### src/rtl/display_scan_ctrl.sv
// Multiplexed 7-segment scanner: one GAP/DRIVE slot per digit and tear-free frame commit at the 3->0 wrap.
// Optional macro HEX_DECODE_EN decodes codes 10..15 as A,b,C,d,E,F instead of blanking them.
module display_scan_ctrl #(
  parameter int NUM_DIGITS   = 4,
  parameter int DIGIT_CYCLES = 50000,
  parameter int GAP_CYCLES   = 16,
  localparam int IDX_W = (NUM_DIGITS > 1) ? $clog2(NUM_DIGITS) : 1,
  localparam int CNT_W = (DIGIT_CYCLES > 1) ? $clog2(DIGIT_CYCLES) : 1
) (
  input  logic                    clk,
  input  logic                    rst_n,
  input  logic                    enable,
  input  logic [4*NUM_DIGITS-1:0] frame_in,
  input  logic [NUM_DIGITS-1:0]   blank_in,
  input  logic                    load,
  output logic                    load_ack,
  output logic                    pending,
  output logic [6:0]              seg_n,
  output logic [NUM_DIGITS-1:0]   an_n,
  output logic [IDX_W-1:0]        digit_idx
);

  localparam logic [0:0] S_GAP   = 1'b0;
  localparam logic [0:0] S_DRIVE = 1'b1;

  localparam logic [CNT_W-1:0] CNT_LAST = CNT_W'(DIGIT_CYCLES - 1);
  localparam logic [CNT_W-1:0] GAP_LAST = CNT_W'(GAP_CYCLES - 1);
  localparam logic [IDX_W-1:0] IDX_LAST = IDX_W'(NUM_DIGITS - 1);
  localparam logic [NUM_DIGITS-1:0] AN_ONE = NUM_DIGITS'(1);

  logic [0:0]              state_q, state_d;
  logic [CNT_W-1:0]        cnt_q, cnt_d;
  logic [IDX_W-1:0]        idx_q, idx_d;
  logic [4*NUM_DIGITS-1:0] act_frame_q, act_frame_d;
  logic [NUM_DIGITS-1:0]   act_blank_q, act_blank_d;
  logic [4*NUM_DIGITS-1:0] pend_frame_q, pend_frame_d;
  logic [NUM_DIGITS-1:0]   pend_blank_q, pend_blank_d;
  logic                    pending_q, pending_d;
  logic                    load_ack_q, load_ack_d;
  logic [6:0]              seg_n_q, seg_n_d;
  logic [NUM_DIGITS-1:0]   an_n_q, an_n_d;

  logic       wrap;
  logic       boundary;
  logic [3:0] cur_digit;
  logic       cur_blank;

  function automatic logic [6:0] seg_decode(input logic [3:0] d);
    logic [6:0] s;
    case (d)
      4'd0:    s = 7'b1000000;
      4'd1:    s = 7'b1111001;
      4'd2:    s = 7'b0100100;
      4'd3:    s = 7'b0110000;
      4'd4:    s = 7'b0011001;
      4'd5:    s = 7'b0010010;
      4'd6:    s = 7'b0000010;
      4'd7:    s = 7'b1111000;
      4'd8:    s = 7'b0000000;
      4'd9:    s = 7'b0010000;
`ifdef HEX_DECODE_EN
      4'd10:   s = 7'b0001000;
      4'd11:   s = 7'b0000011;
      4'd12:   s = 7'b1000110;
      4'd13:   s = 7'b0100001;
      4'd14:   s = 7'b0000110;
      4'd15:   s = 7'b0001110;
`endif
      default: s = 7'b1111111;
    endcase
    return s;
  endfunction

  always_comb begin
    state_d      = state_q;
    cnt_d        = cnt_q;
    idx_d        = idx_q;
    act_frame_d  = act_frame_q;
    act_blank_d  = act_blank_q;
    pend_frame_d = pend_frame_q;
    pend_blank_d = pend_blank_q;
    pending_d    = pending_q;
    load_ack_d   = 1'b0;

    wrap     = enable && (cnt_q == CNT_LAST);
    boundary = wrap && (idx_q == IDX_LAST);

    if (enable) begin
      if (wrap) begin
        cnt_d   = '0;
        state_d = S_GAP;
        idx_d   = (idx_q == IDX_LAST) ? '0 : idx_q + 1'b1;
      end else begin
        cnt_d = cnt_q + 1'b1;
        if (state_q == S_GAP && cnt_q == GAP_LAST) state_d = S_DRIVE;
      end
    end

    // Commit takes the pre-load pending contents; a same-cycle load then refills pending.
    if (boundary && pending_q) begin
      act_frame_d = pend_frame_q;
      act_blank_d = pend_blank_q;
      pending_d   = 1'b0;
      load_ack_d  = 1'b1;
    end
    if (load) begin
      pend_frame_d = frame_in;
      pend_blank_d = blank_in;
      pending_d    = 1'b1;
    end
  end

  // Segments and anodes come from the same pre-edge state, so they always switch together.
  always_comb begin
    cur_digit = act_frame_q[idx_q*4 +: 4];
    cur_blank = act_blank_q[idx_q];
    seg_n_d   = 7'b1111111;
    an_n_d    = '1;
    if (enable && state_q == S_DRIVE) begin
      an_n_d  = ~(AN_ONE << idx_q);
      seg_n_d = cur_blank ? 7'b1111111 : seg_decode(cur_digit);
    end
  end

  always_ff @(posedge clk or negedge rst_n) begin
    if (!rst_n) begin
      state_q      <= S_GAP;
      cnt_q        <= '0;
      idx_q        <= '0;
      act_frame_q  <= '0;
      act_blank_q  <= '1;
      pend_frame_q <= '0;
      pend_blank_q <= '1;
      pending_q    <= 1'b0;
      load_ack_q   <= 1'b0;
      seg_n_q      <= 7'b1111111;
      an_n_q       <= '1;
    end else begin
      state_q      <= state_d;
      cnt_q        <= cnt_d;
      idx_q        <= idx_d;
      act_frame_q  <= act_frame_d;
      act_blank_q  <= act_blank_d;
      pend_frame_q <= pend_frame_d;
      pend_blank_q <= pend_blank_d;
      pending_q    <= pending_d;
      load_ack_q   <= load_ack_d;
      seg_n_q      <= seg_n_d;
      an_n_q       <= an_n_d;
    end
  end

  assign load_ack  = load_ack_q;
  assign pending   = pending_q;
  assign seg_n     = seg_n_q;
  assign an_n      = an_n_q;
  assign digit_idx = idx_q;

endmodule

### config.mk
export PLATFORM = asap7
export DESIGN_NAME = display_scan_ctrl
export DESIGN_NICKNAME = d
export VERILOG_FILES = /design/src/rtl/display_scan_ctrl.sv
export SDC_FILE = /design/constraint.sdc
export NUM_CORES = 1
export LEC_CHECK = 0
export BUFFER_PORTS_ARGS = -buffer_cell BUFx2_ASAP7_75t_R
export CAP_MARGIN = 20
export CORE_AREA = 0.8 0.8 10.9 11.1
export CORNER = TC
export DETAILED_ROUTE_END_ITERATION = 7
export DIE_AREA = 0 0 11.7 11.9
export GPL_TIMING_DRIVEN = 0
export PLACE_DENSITY = 0.72
export SYNTH_ARGS = -nofsm -noshare
export SYNTH_HDL_FRONTEND = slang
export SYNTH_SLANG_ARGS = --single-unit
### constraint.sdc
# times in ps, capacitances in fF
create_clock -name clk -period 290 [get_ports clk]
set_input_delay 87 -clock clk [delete_from_list [all_inputs] [get_ports clk]]
set_output_delay 87 -clock clk [all_outputs]
set_load 5 [all_outputs]
; After elaboration in Yosys (flattened, before gate mapping)
; Memories as Yosys holds them, arrays and structs flattened.
; Index checks and enable logic that the tools add are counted.
[word_totals]
ff_bits = 72
romBits = 112
out_inout_bits = 15
memories = 1
wordCells = 43
in_bits = 24
[classes]
n_lt_le_gt_ge = 1
mux = 12
n_eq_ne = 3
shifts = 2
n_bitwise = 2
n_addsub = 2
n_reduce_logical = 9
[mem_list]
columns = name, words, word_bits, read_ports, rd_ports_with_merged_regs, write_ports, line_no
row1 = (name not given), 16, 7, 1, 0, 0, 50  ; case (d)
[ops]
columns = op, count
row1 = adder 16 x 1 -> 16 bit (second input constant), 1
row2 = == test 16 bit (second input constant), 1
row3 = == test 16 x 4 -> 1 bit (second input constant), 1
row4 = 2-to-1 mux 16 bit, 1
row5 = variable part select 16 x 5 -> 4 bit, 1
row6 = 2-to-1 mux 7 bit, 2
row7 = 2-to-1 mux 1 bit, 6
row8 = logical AND 1 bit, 5
row9 = 2-to-1 mux 4 bit, 1
row10 = inverter 4 bit, 1
row11 = AND reduction 2 bit, 2
row12 = nonzero test 2 bit, 2
row13 = << shifter 1 x 2 -> 4 bit (first input constant), 1
row14 = < comparator 2 x 3 -> 1 bit (second input constant), 1
row15 = adder 2 x 1 -> 2 bit (second input constant), 1
row16 = binary-select mux 1 bit (select 2 bit), 1
row17 = == test 2 bit (second input constant), 1
row18 = 2-to-1 mux 2 bit, 1
row19 = inverter 1 bit, 1

; Logic depth before layout (Yosys ltp)
; Gate-level depths: netlist of the first run.
[logic_depth]
depth_word = 6
depth_mapped = 7
depth_no_buf = 5

; Least setup slack after synthesis of the first run
; Ideal clock, no wire load.
[synth_timing]
path_type = reg2reg
start = register cnt_q[0]
end = register cnt_q[11]
period_less_slack_ps = 314.3
stages_incl_launch_ff = 7
required_ps = 271.1
setup_slack_ps = -24.3
arrival_time_ps = 295.4
path_buffers = 1
setup_time_ps = 18.9
path_cell_list = DFFASRHQNx1 -> OR2x2 -> OR5x1 -> BUFx3 -> OR3x2 -> OR4x1 -> XOR2x2
[synth_via]
elab_chain_len = 3
elab_cells_between_ends = 4
classes_between = add/sub: 1 / eq/ne: 1 / mux: 1 / reduce/logical: 1
[synth_rtl]
columns = item, line_no
row1 = from (decl), 32  ; logic [CNT_W-1:0] cnt_q, cnt_d;
row2 = from (signal assigned), 140  ; cnt_q <= cnt_d;
row3 = "parallel branches: the longest is 2 deep, another holds adder 16 x 1 -> 16 bit", n/a
row4 = 2-to-1 mux 16 bit (*), 89  ; if (wrap) begin
; Mark *: on every way between the ends.
; A chain may end at the register's enable or synchronous reset.

; Worst setup path in the final report of the first run
[layout_timing]
start = register idx_q[0] (netlist: digit_idx[0])
end = register seg_n_q[3] (netlist: seg_n[3])
[layout_via]
elab_chain_len = 4
elab_cells_between_ends = 6
classes_between = shift: 1 / mux: 4 / memory: 1
[layout_rtl]
columns = item, line_no
row1 = from (decl), 33  ; logic [IDX_W-1:0] idx_q, idx_d;
row2 = from (signal assigned), 141  ; idx_q <= idx_d;
row3 = variable part select 16 x 5 -> 4 bit / binary-select mux 1 bit (select 2 bit) (equally long branches), "115, 116"
row4 = memory read (16 x 7 bit) / 2-to-1 mux 1 bit (equally long branches), n/a
row5 = 2-to-1 mux 7 bit (*), 121  ; seg_n_d = cur_blank ? 7'b1111111 : seg_decode(cur_digit);
row6 = 2-to-1 mux 7 bit (*), 119  ; if (enable && state_q == S_DRIVE) begin
row7 = via seg_n_d[3], 40  ; logic [6:0] seg_n_q, seg_n_d;
row8 = to (signal assigned), 148  ; seg_n_q <= seg_n_d;
row9 = to (decl), 40
; The timed path passes the listed nets; every way through them passes the cells marked *. The select of a mux whose other input is x is not followed.

==> impl_metrics.tcl, run 1 <==
set metrics [dict create \
    status "complete, no violations" \
    hold_path.class "input port to async pin" \
    setup-tns-final_ps 0 \
    cap_violations 0 \
    required_ps 350 \
    grt_pass1_vias 3059 \
    die_y_um 11.9 \
    core_area_um2 103 \
    wl_m4_um 67 \
    setup_viol 0 \
    worstPathArrival_ps 349 \
    initial_core_util_pct 47.7 \
    area_growth_pct 25.3 \
    drtAntennaViolNets 0 \
    seq_area_frac_synth_pct 55.5 \
    end_kind "flop" \
    wl_per_cell_um 1.52 \
    routabilityCongestion 0.578 \
    post-place-ws_ps -52.2 \
    skew_ps 7.04 \
    grt_max_degree 30 \
    dp_hpwl_um 590 \
    layout_common_cells "72 x DFFASRHQNx1, 72 x TIEHIx1, 52 x BUFx2" \
    root_buffer "BUFx2" \
    fillers 546 \
    wl_m2_um 310 \
    synthDistinctLibCells 29 \
    placed_cell_area_um2 57.8 \
    slew_headroom_pct 60.8 \
    tritoncts "done" \
    rsz0062_at_grt "yes" \
    diodes 0 \
    clk_latency_ps 66 \
    io_pins 39 \
    syn_inst 309 \
    p_leak_uw 0.0488 \
    finalCritPeriodShare_pct 99.6 \
    rows 38 \
    period_needed_ps 289 \
    dr_wl_m3_um 403 \
    grt_pass1_wl_mm 1.38 \
    finalHoldViolCount 0 \
    wl_um 801 \
    grt_use_total_pct 7.79 \
    max_freq_ghz 3.46 \
    grt_overflow 0 \
    numPortBuffers 37 \
    slew_violations 0 \
    cts_buffers 9 \
    ys_warn_count 1 \
    avgSynthCellArea_um2 0.159 \
    die-area_um2 139 \
    clk_transition_reported_paths_ps 36 \
    htree_num_levels 3 \
    route.detailed.drc 0 \
    syn_area_um2 49.2 \
    fin_nets 469 \
    vias 3164 \
    die_x_um 11.7 \
    drive_above_1_share_pct 30.0 \
    cts_hold_buf 0 \
    routed_via_density 6.02 \
    design_area_um2 61.6 \
    dr.pass1.iters 4 \
    crit_fanout 7 \
    synth_seq_cells 72 \
    clock_sinks 72 \
    start_kind "flop" \
    initialDrtViolationCount 115 \
    clockBufferDepth 2 \
    path_class "flop to flop" \
    peakVddDrop_mv 3.99 \
    ff_latch_area_um2 27.3 \
    multiInputGateArea_um2 19.4 \
    tightestPinTransition_ps 125 \
    timing.final.ws_setup_ps 1.27 \
    power_density_nw_per_um2 10500 \
]
## area by class of cell
cell class	count	area share, %
sequential	72	44.3
multi-input combinational	190	31.5
timing repair buffer	55	7.71
tie	72	5.11
tap	76	3.60
buffer	15	2.86
clock buffer	13	2.29
inverter	30	2.25
clock inverter	3	0.402
## critical path: stages, from the launching register on
cell and delay (ps):
DFFASRHQNx1 66, BUFx6f 23, BUFx3 25, BUFx6f 22, OA211x2 38, OR4x1 41, AO21x2 33, AO221x1 33
## path summary, 6_finish.rpt
| path | depth (start not counted) | start | slack (ps) | to |
|---|---|---|---|---|
| worst max register to register | 7 | digit_idx[0]$_DFFE_PN0P_ | 1 | seg_n[3]$_DFF_PN1_ |
| max in group asynchronous | 3 | rst_n | 122 | pend_blank_q[1]$_DFFE_PN1P_ |
| min in group clk | 2 | frame_in[7] | 33 | pend_frame_q[7]$_DFFE_PN0P_ |
| worst max-delay path | 7 | digit_idx[0]$_DFFE_PN0P_ | 1 | seg_n[3]$_DFF_PN1_ |
| worst min-delay path | 1 | rst_n | 33 | cnt_q[13]$_DFFE_PN0P_ |
| worst min register to register | 1 | act_frame_q[7]$_DFFE_PN0P_ | 55 | act_frame_q[7]$_DFFE_PN0P_ |
## report_power, final
part           total [uW]  switching, uW  internal (uW)
Sequential            323           30.6            292
Combinational         135           60.2           74.6
Clock                 191            103           87.4
## through the flow
stage	util, %	hold slack [ps]	instances	power, uW
floorplan	-	55.5	380	421
global placement	55.5	58.2	493	441
detailed placement	56.1	58.5	495	446
CTS	59.2	31.4	523	650
global route	59.8	26.0	526	671
finish	59.8	32.5	526	649
## registers in the layout, indices dropped and copies added (netlist names), 2 cells and up
signal        cells
pend_blank_q      4
digit_idx         2
act_blank_q       4
an_n              4
cnt_q            16
pend_frame_q     16
act_frame_q      16
seg_n             7
## timing repair
action / 4_1_cts / 5_1_grt
setup buffers: 12 / 3
setup endpoints to repair: 29 / 29
cloned: 0 / 1
gates resized for setup: 20 / 13
pin swaps: 2 / 8
## metal layers
layer	part of all wire (%)	up-vias	global-route usage (%)
M1	-	1234	-
M2	39	1748	17.4
M3	50	160	15.7
M4	8.4	22	2.58
M5	2.4	0	2.76
M6	0	0	0
M7	0	-	0
## cells by family after synthesis
group | after synthesis | synth area share [%]
simple gates | 107 | 19.9
flops | 72 | 55.5
buf+inv | 46 | 5.13
other cells | 1 | 0.0889
xor+xnor | 13 | 4.24
fa+ha+maj | 1 | 0.267
compound gates | 69 | 14.8
## Yosys cell counts, drive strengths merged
| master | instances | area [um2] |
|---|---|---|
| OA222 | 1 | 0.175 |
| OR3 | 9 | 0.802 |
| BUF | 16 | 1.20 |
| OR5 | 2 | 0.233 |
| OA21 | 3 | 0.306 |
| AO221 | 1 | 0.146 |
| AOI21 | 22 | 2.57 |
| OR4 | 5 | 0.510 |
| AND2 | 5 | 0.437 |
| NOR3 | 2 | 0.321 |
| AND3 | 27 | 2.36 |
| AND5 | 1 | 0.117 |
| INV | 30 | 1.33 |
| XNOR2 | 7 | 1.12 |
| AO21 | 27 | 2.36 |
| NAND3 | 1 | 0.160 |
| OAI21 | 5 | 0.583 |
| XOR2 | 6 | 0.962 |
| AND4 | 4 | 0.408 |
| TIEHI | 1 | 0.0437 |
| DFFASRHQN | 72 | 27.3 |
| OA211 | 10 | 1.17 |
| NOR2 | 24 | 2.10 |
| NAND2 | 17 | 1.49 |
| OR2 | 10 | 0.875 |
| MAJ | 1 | 0.131 |
Power figures use the tool's default switching activity.
==> inputs of run 2 (changes only) <==
--- a/config.mk
+++ b/config.mk
@@ -13,6 +13,7 @@
 export DIE_AREA = 0 0 11.7 11.9
 export GPL_TIMING_DRIVEN = 0
 export PLACE_DENSITY = 0.72
+export REMOVE_ABC_BUFFERS = 1
 export SYNTH_ARGS = -nofsm -noshare
 export SYNTH_HDL_FRONTEND = slang
 export SYNTH_SLANG_ARGS = --single-unit
==> run 2 against run 1 <==
Flip-flop and latch count did not move. Routed wire length fell by 3.5%. Via count fell by 0.66%. Fmax rose by 1.1%. Global-route usage fell by 0.81 points. Die area did not move. Sequential share of layout area rose by 0.90 points. Clock skew fell by 0.67 ps. Count of clock-buffer cells in the layout fell by 1. Power fell by 3.3%. Clock power fell by 11%. Cell area fell by 2.0%. Highest routed layer unchanged.
==> impl_metrics.tcl, run 2 (synthesized netlist as in run 1, its figures left out) <==
set metrics [dict create \
    status "complete, no violations" \
    finalHoldViolCount 0 \
    multiInputGateArea_um2 19.8 \
    wl_um 773 \
    cts_buffers 9 \
    tightestPinTransition_ps 156 \
    numPortBuffers 38 \
    dp_hpwl_um 515 \
    initial_core_util_pct 47.7 \
    initialDrtViolationCount 106 \
    fin_nets 460 \
    crit_start "digit_idx[0]$_DFFE_PN0P_" \
    crit_path_frequent_cell "BUFx6f" \
    path_class "flop to flop" \
    placed_cell_area_um2 56.7 \
    clk_transition_reported_paths_ps 35 \
    p_leak_uw 0.0454 \
    layout_common_cells "72 x DFFASRHQNx1, 72 x TIEHIx1, 46 x BUFx2" \
    setup_viol 0 \
    start_kind "flop" \
    setup-tns-final_ps 0 \
    r2r_cells 7 \
    rsz0062_at_grt "yes" \
    grt_overflow 0 \
    wl_per_cell_um 1.50 \
    tritoncts "done" \
    root_buffer "BUFx2" \
    stdcell_count 517 \
    required_ps 352 \
    max_freq_ghz 3.50 \
    die-area_um2 139 \
    cpLargestDelayFamily "compound AO/OA/AOI/OAI gates" \
    period_needed_ps 286 \
    timing.final.ws_setup_ps 4.31 \
    grt_pass1_vias 2846 \
    rows 38 \
    clockBufferDepth 2 \
    crit_fanout 12 \
    crit_path_end "seg_n[3]$_DFF_PN1_" \
    grt_max_degree 37 \
    cap_violations 0 \
    regToRegEndpoint "seg_n[3]$_DFF_PN1_" \
    drtAntennaViolNets 0 \
    worstPathArrival_ps 347 \
    io_pins 39 \
    area_growth_pct 22.8 \
    placed_cells 480 \
    crit_buf_inv 2 \
    reg2reg_slack_ps 4 \
    finalCritPeriodShare_pct 98.5 \
    diodes 0 \
    cp_slowest_cell "DFFASRHQNx1" \
    routed_via_density 6.08 \
    route.detailed.drc 0 \
    path_cells "BUFx6f -> BUFx6f -> NAND2x1 -> OA211x2 -> OR3x1 -> AO21x1 -> AO221x1" \
    critical_path.max_stage_delay_ps 75 \
    skew_ps 6.37 \
    rr_startpoint "digit_idx[0]$_DFFE_PN0P_" \
    fillers 559 \
    design_area_um2 60.4 \
    die_y_um 11.9 \
    end_kind "flop" \
    ff_latch_area_um2 27.3 \
    power_density_nw_per_um2 10400 \
    slew_headroom_pct 51.3 \
    drive_above_1_share_pct 28.6 \
    slew_violations 0 \
    vias 3143 \
    peakVddDrop_mv 3.64 \
    htree_num_levels 3 \
    critical_path_cell_count 7 \
    post-place-ws_ps -166 \
    grt_use_total_pct 6.98 \
    routabilityCongestion 0.530 \
    grt_pass1_wl_mm 1.24 \
    core_area_um2 103 \
    clock_sinks 72 \
    dr.pass1.iters 5 \
    reg_top3 "act_frame_q: 16 flops, cnt_q: 16 flops, pend_frame_q: 16 flops" \
    hold_path.class "input port to async pin" \
    clk_latency_ps 66 \
    die_x_um 11.7 \
]
==> run 2: cell types whose count changed in the layout (fill, tap and decap cells not counted), sizes merged <==
cell,delta
AND3,+1
NAND2,+1
BUF,-12
INV,+1
==> run 2: final cells by class <==
cell class | instances | area share, %
Clock inverter | 4 | 0.531
Timing Repair Buffer | 59 | 8.64
Tie cell | 72 | 5.21
Inverter | 30 | 2.22
Tap cell | 76 | 3.67
Sequential cell | 72 | 45.2
Multi-Input combinational cell | 192 | 32.7
Clock buffer | 12 | 1.83
==> run 2: stage by stage <==
step / hold slack (ps) / power [uW] / util (%)
detailed placement: 58.2 / 444 / 55.1
global route: 26.8 / 648 / 58.6
finish: 33.2 / 627 / 58.6
floorplan: 55.5 / 417 / -
global placement: 58.2 / 439 / 54.4
CTS: 31.9 / 615 / 57.3
==> run 2: worst min path at each step <==
stage | start | to | slack [ps] | depth (start not counted)
after global placement | act_frame_q[12]$_DFFE_PN0P_ | act_frame_q[12]$_DFFE_PN0P_ | 58 | 1
after global routing | frame_in[3] | pend_frame_q[3]$_DFFE_PN0P_ | 27 | 2
after detailed placement | act_frame_q[7]$_DFFE_PN0P_ | act_frame_q[7]$_DFFE_PN0P_ | 58 | 1
final | rst_n | pend_frame_q[11]$_DFFE_PN0P_ | 33 | 1
after floorplan | act_frame_q[7]$_DFFE_PN0P_ | act_frame_q[7]$_DFFE_PN0P_ | 55 | 1
after CTS | frame_in[15] | pend_frame_q[15]$_DFFE_PN0P_ | 32 | 2
==> run 2: per-layer routing <==
| metal | vias up | global-route usage, % | wire (um) |
|---|---|---|---|
| M6 | 0 | 0 | 0 |
| M5 | 0 | 2.49 | 24 |
| M2 | 1722 | 15.5 | 302 |
| M3 | 176 | 14.1 | 377 |
| M4 | 26 | 2.40 | 69 |
| M1 | 1219 | - | - |
| M7 | - | 0 | 0 |
==> run 2: worst register-to-register path, stage delays in order, from the launching register on <==
cell	delay, ps
DFFASRHQNx1	75
BUFx6f	30
BUFx6f	26
NAND2x1	11
OA211x2	35
OR3x1	31
AO21x1	36
AO221x1	38
==> run 2: timing repair <==
item,in CTS,in global routing
gates resized for setup,6,4
setup buffers,6,13
pin swaps,4,1
hold endpoints to repair,0,0
hold buffers,0,0
gates cloned,1,1
endpoints found under the setup margin,43,26
==> run 2: power breakdown <==
group	leakage (uW)	switching, uW	internal (uW)
clock network	0.00159	104	66.3
logic	0.0301	60.3	74.3
registers	0.0138	30.2	292
==> inputs of run 3 (changes only) <==
==> config.mk (replaced) <==
export PLATFORM = asap7
export DESIGN_NAME = display_scan_ctrl
export DESIGN_NICKNAME = d
export VERILOG_FILES = /design/src/rtl/display_scan_ctrl.sv
export SDC_FILE = /design/constraint.sdc
export NUM_CORES = 1
export LEC_CHECK = 0
export CAP_MARGIN = 20
export CORE_AREA = 0.8 0.8 15 8.2
export CORNER = TC
export DETAILED_ROUTE_END_ITERATION = 7
export DIE_AREA = 0 0 15.8 9
export DONT_BUFFER_PORTS = 1
export GPL_TIMING_DRIVEN = 0
export PLACE_DENSITY = 0.69
export REMOVE_ABC_BUFFERS = 1
export SYNTH_ARGS = -nofsm -noshare
export SYNTH_HDL_FRONTEND = slang
export SYNTH_SLANG_ARGS = --single-unit
==> run 3 against run 2 <==
Critical path depth decreased by 2. Die area increased by 2.1%. Via count decreased by 1.4%. Count of clock-buffer cells in the layout unchanged. Sequential share of layout area increased by 3.3 points. Sequential power increased by 2%. Critical endpoint is now cnt_q[13]$_DFFE_PN0P_.
==> impl_metrics.tcl, run 3 (synthesized netlist as in run 1, its figures left out) <==
set metrics [dict create \
    path_class "flop to flop" \
    tritoncts "done" \
    reg_top3 "act_frame_q: 16 flops, cnt_q: 16 flops, pend_frame_q: 16 flops" \
    grt_pass1_vias 2793 \
    wl_per_cell_um 1.96 \
    post-place-ws_ps -182 \
    critical_path.max_stage_delay_ps 70 \
    setup_viol 0 \
    die-area_um2 142 \
    crit_fanout 4 \
    die_y_um 9 \
    path_cells "OR2x2 -> OR5x2 -> OR3x2 -> OR3x1 -> XOR2x2" \
    rsz0062_at_grt "yes" \
    grt_overflow 0 \
    end_kind "flop" \
    routabilityCongestion 0.517 \
    crit_buf_inv 0 \
    numPortBuffers 0 \
    wl_um 884 \
    io_pins 39 \
    slew_headroom_pct 30.0 \
    clk_transition_reported_paths_ps 24 \
    grt_pass1_wl_mm 1.40 \
    grt_max_degree 50 \
    drive_above_1_share_pct 20.9 \
    cp_slowest_cell "DFFASRHQNx1" \
    routed_via_density 6.87 \
    finalCritPeriodShare_pct 98.1 \
    utilization_pct 54.6 \
    tightestPinTransition_ps 224 \
    clk_latency_ps 63 \
    cts_buffers 9 \
    diodes 0 \
    cpLargestDelayFamily "simple AND/OR/NAND/NOR gates" \
    p_leak_uw 0.0404 \
    cap_violations 0 \
    layout_common_cells "72 x DFFASRHQNx1, 72 x TIEHIx1, 28 x INVx1" \
    slew_violations 0 \
    initialDrtViolationCount 68 \
    status "complete, no violations" \
    timing.final.ws_setup_ps 5.55 \
    initial_core_util_pct 47.7 \
    max_freq_ghz 3.52 \
    core_area_um2 103 \
    route.detailed.drc 0 \
    start_kind "flop" \
    fin_nets 416 \
    skew_ps 4.32 \
    period_needed_ps 284 \
    clockBufferDepth 2 \
    power_density_nw_per_um2 11500 \
    dp_hpwl_um 565 \
    rows 27 \
    die_x_um 15.8 \
    finalHoldViolCount 0 \
    root_buffer "BUFx4" \
    dr.pass1.iters 3 \
    worstPathArrival_ps 331 \
    placed_cells 418 \
    required_ps 336 \
    htree_num_levels 3 \
    area_growth_pct 14.5 \
    stdcell_count 451 \
    grt_use_total_pct 8.09 \
    hold_path.class "input port to flop" \
    peakVddDrop_mv 3.63 \
    drtAntennaViolNets 0 \
    clock_sinks 72 \
    vias 3098 \
]
## run 3: per-layer routing
layer | routed length [um] | vias up | part of all wire (%) | global-route usage, %
M3 | 363 | 182 | 41 | 13.2
M1 | - | 1131 | - | -
M4 | 105 | 21 | 12 | 3.84
M6 | 0 | 0 | 0 | 0
M2 | 397 | 1764 | 45 | 21.4
M5 | 18 | 0 | 2.0 | 1.78
M7 | 0 | - | 0 | 0
## run 3: per-stage QoR
| step | hold WS, ps | setup TNS, ps | area [um2] | power [uW] |
|---|---|---|---|---|
| 2_1_floorplan | 55.5 | -2467 | 51.1 | 417 |
| 6_report | 23.6 | 0 | 56.3 | 647 |
| 3_3_place_gp | 57.9 | -4303 | 52.7 | 425 |
| 5_1_grt | 19.0 | -2.70 | 56.3 | 668 |
| 4_1_cts | 22.2 | 0 | 56.0 | 646 |
| 3_5_place_dp | 58.6 | -4389 | 52.7 | 428 |
## run 3: what timing repair did
| item | CTS | global route |
|---|---|---|
| setup endpoints to repair | 43 | 25 |
| hold buffers | 3 | 0 |
| resized for setup | 7 | 0 |
| gates cloned | 1 | 1 |
| pin swaps | 3 | 6 |
| hold endpoints to repair | 49 | 0 |
| setup buffers | 10 | 2 |
## run 3: cell type report
class                      count  area, um2
fill                         530       46.8
sequential                    72       27.3
multi-input combinational    192       19.8
tie                           72       3.15
tap                           54       1.57
clock buffer                  12       1.47
timing repair buffer          15       1.39
inverter                      30       1.34
clock inverter                 4      0.306
## run 3: final timing paths
path | slack, ps | endpoint | from | cells past startpoint
max reg2reg | 6 | cnt_q[13]$_DFFE_PN0P_ | cnt_q[1]$_DFFE_PN0P_ | 5
min in group asynchronous | 30 | load_ack$_DFF_PN0_ | rst_n | 1
min | 24 | pend_frame_q[5]$_DFFE_PN0P_ | frame_in[5] | 1
min reg2reg | 57 | act_frame_q[6]$_DFFE_PN0P_ | act_frame_q[6]$_DFFE_PN0P_ | 1
max in group asynchronous | 129 | act_blank_q[2]$_DFFE_PN1P_ | rst_n | 1
max | 6 | cnt_q[13]$_DFFE_PN0P_ | cnt_q[1]$_DFFE_PN0P_ | 5
## run 3: where the power goes
group | switching (uW) | internal (uW) | total [uW] | leakage (uW)
logic | 51.2 | 62.9 | 114 | 0.0245
clock network | 104 | 98.7 | 203 | 0.00219
registers | 36.1 | 294 | 330 | 0.0138
total | 192 | 455 | 647 | 0.0404
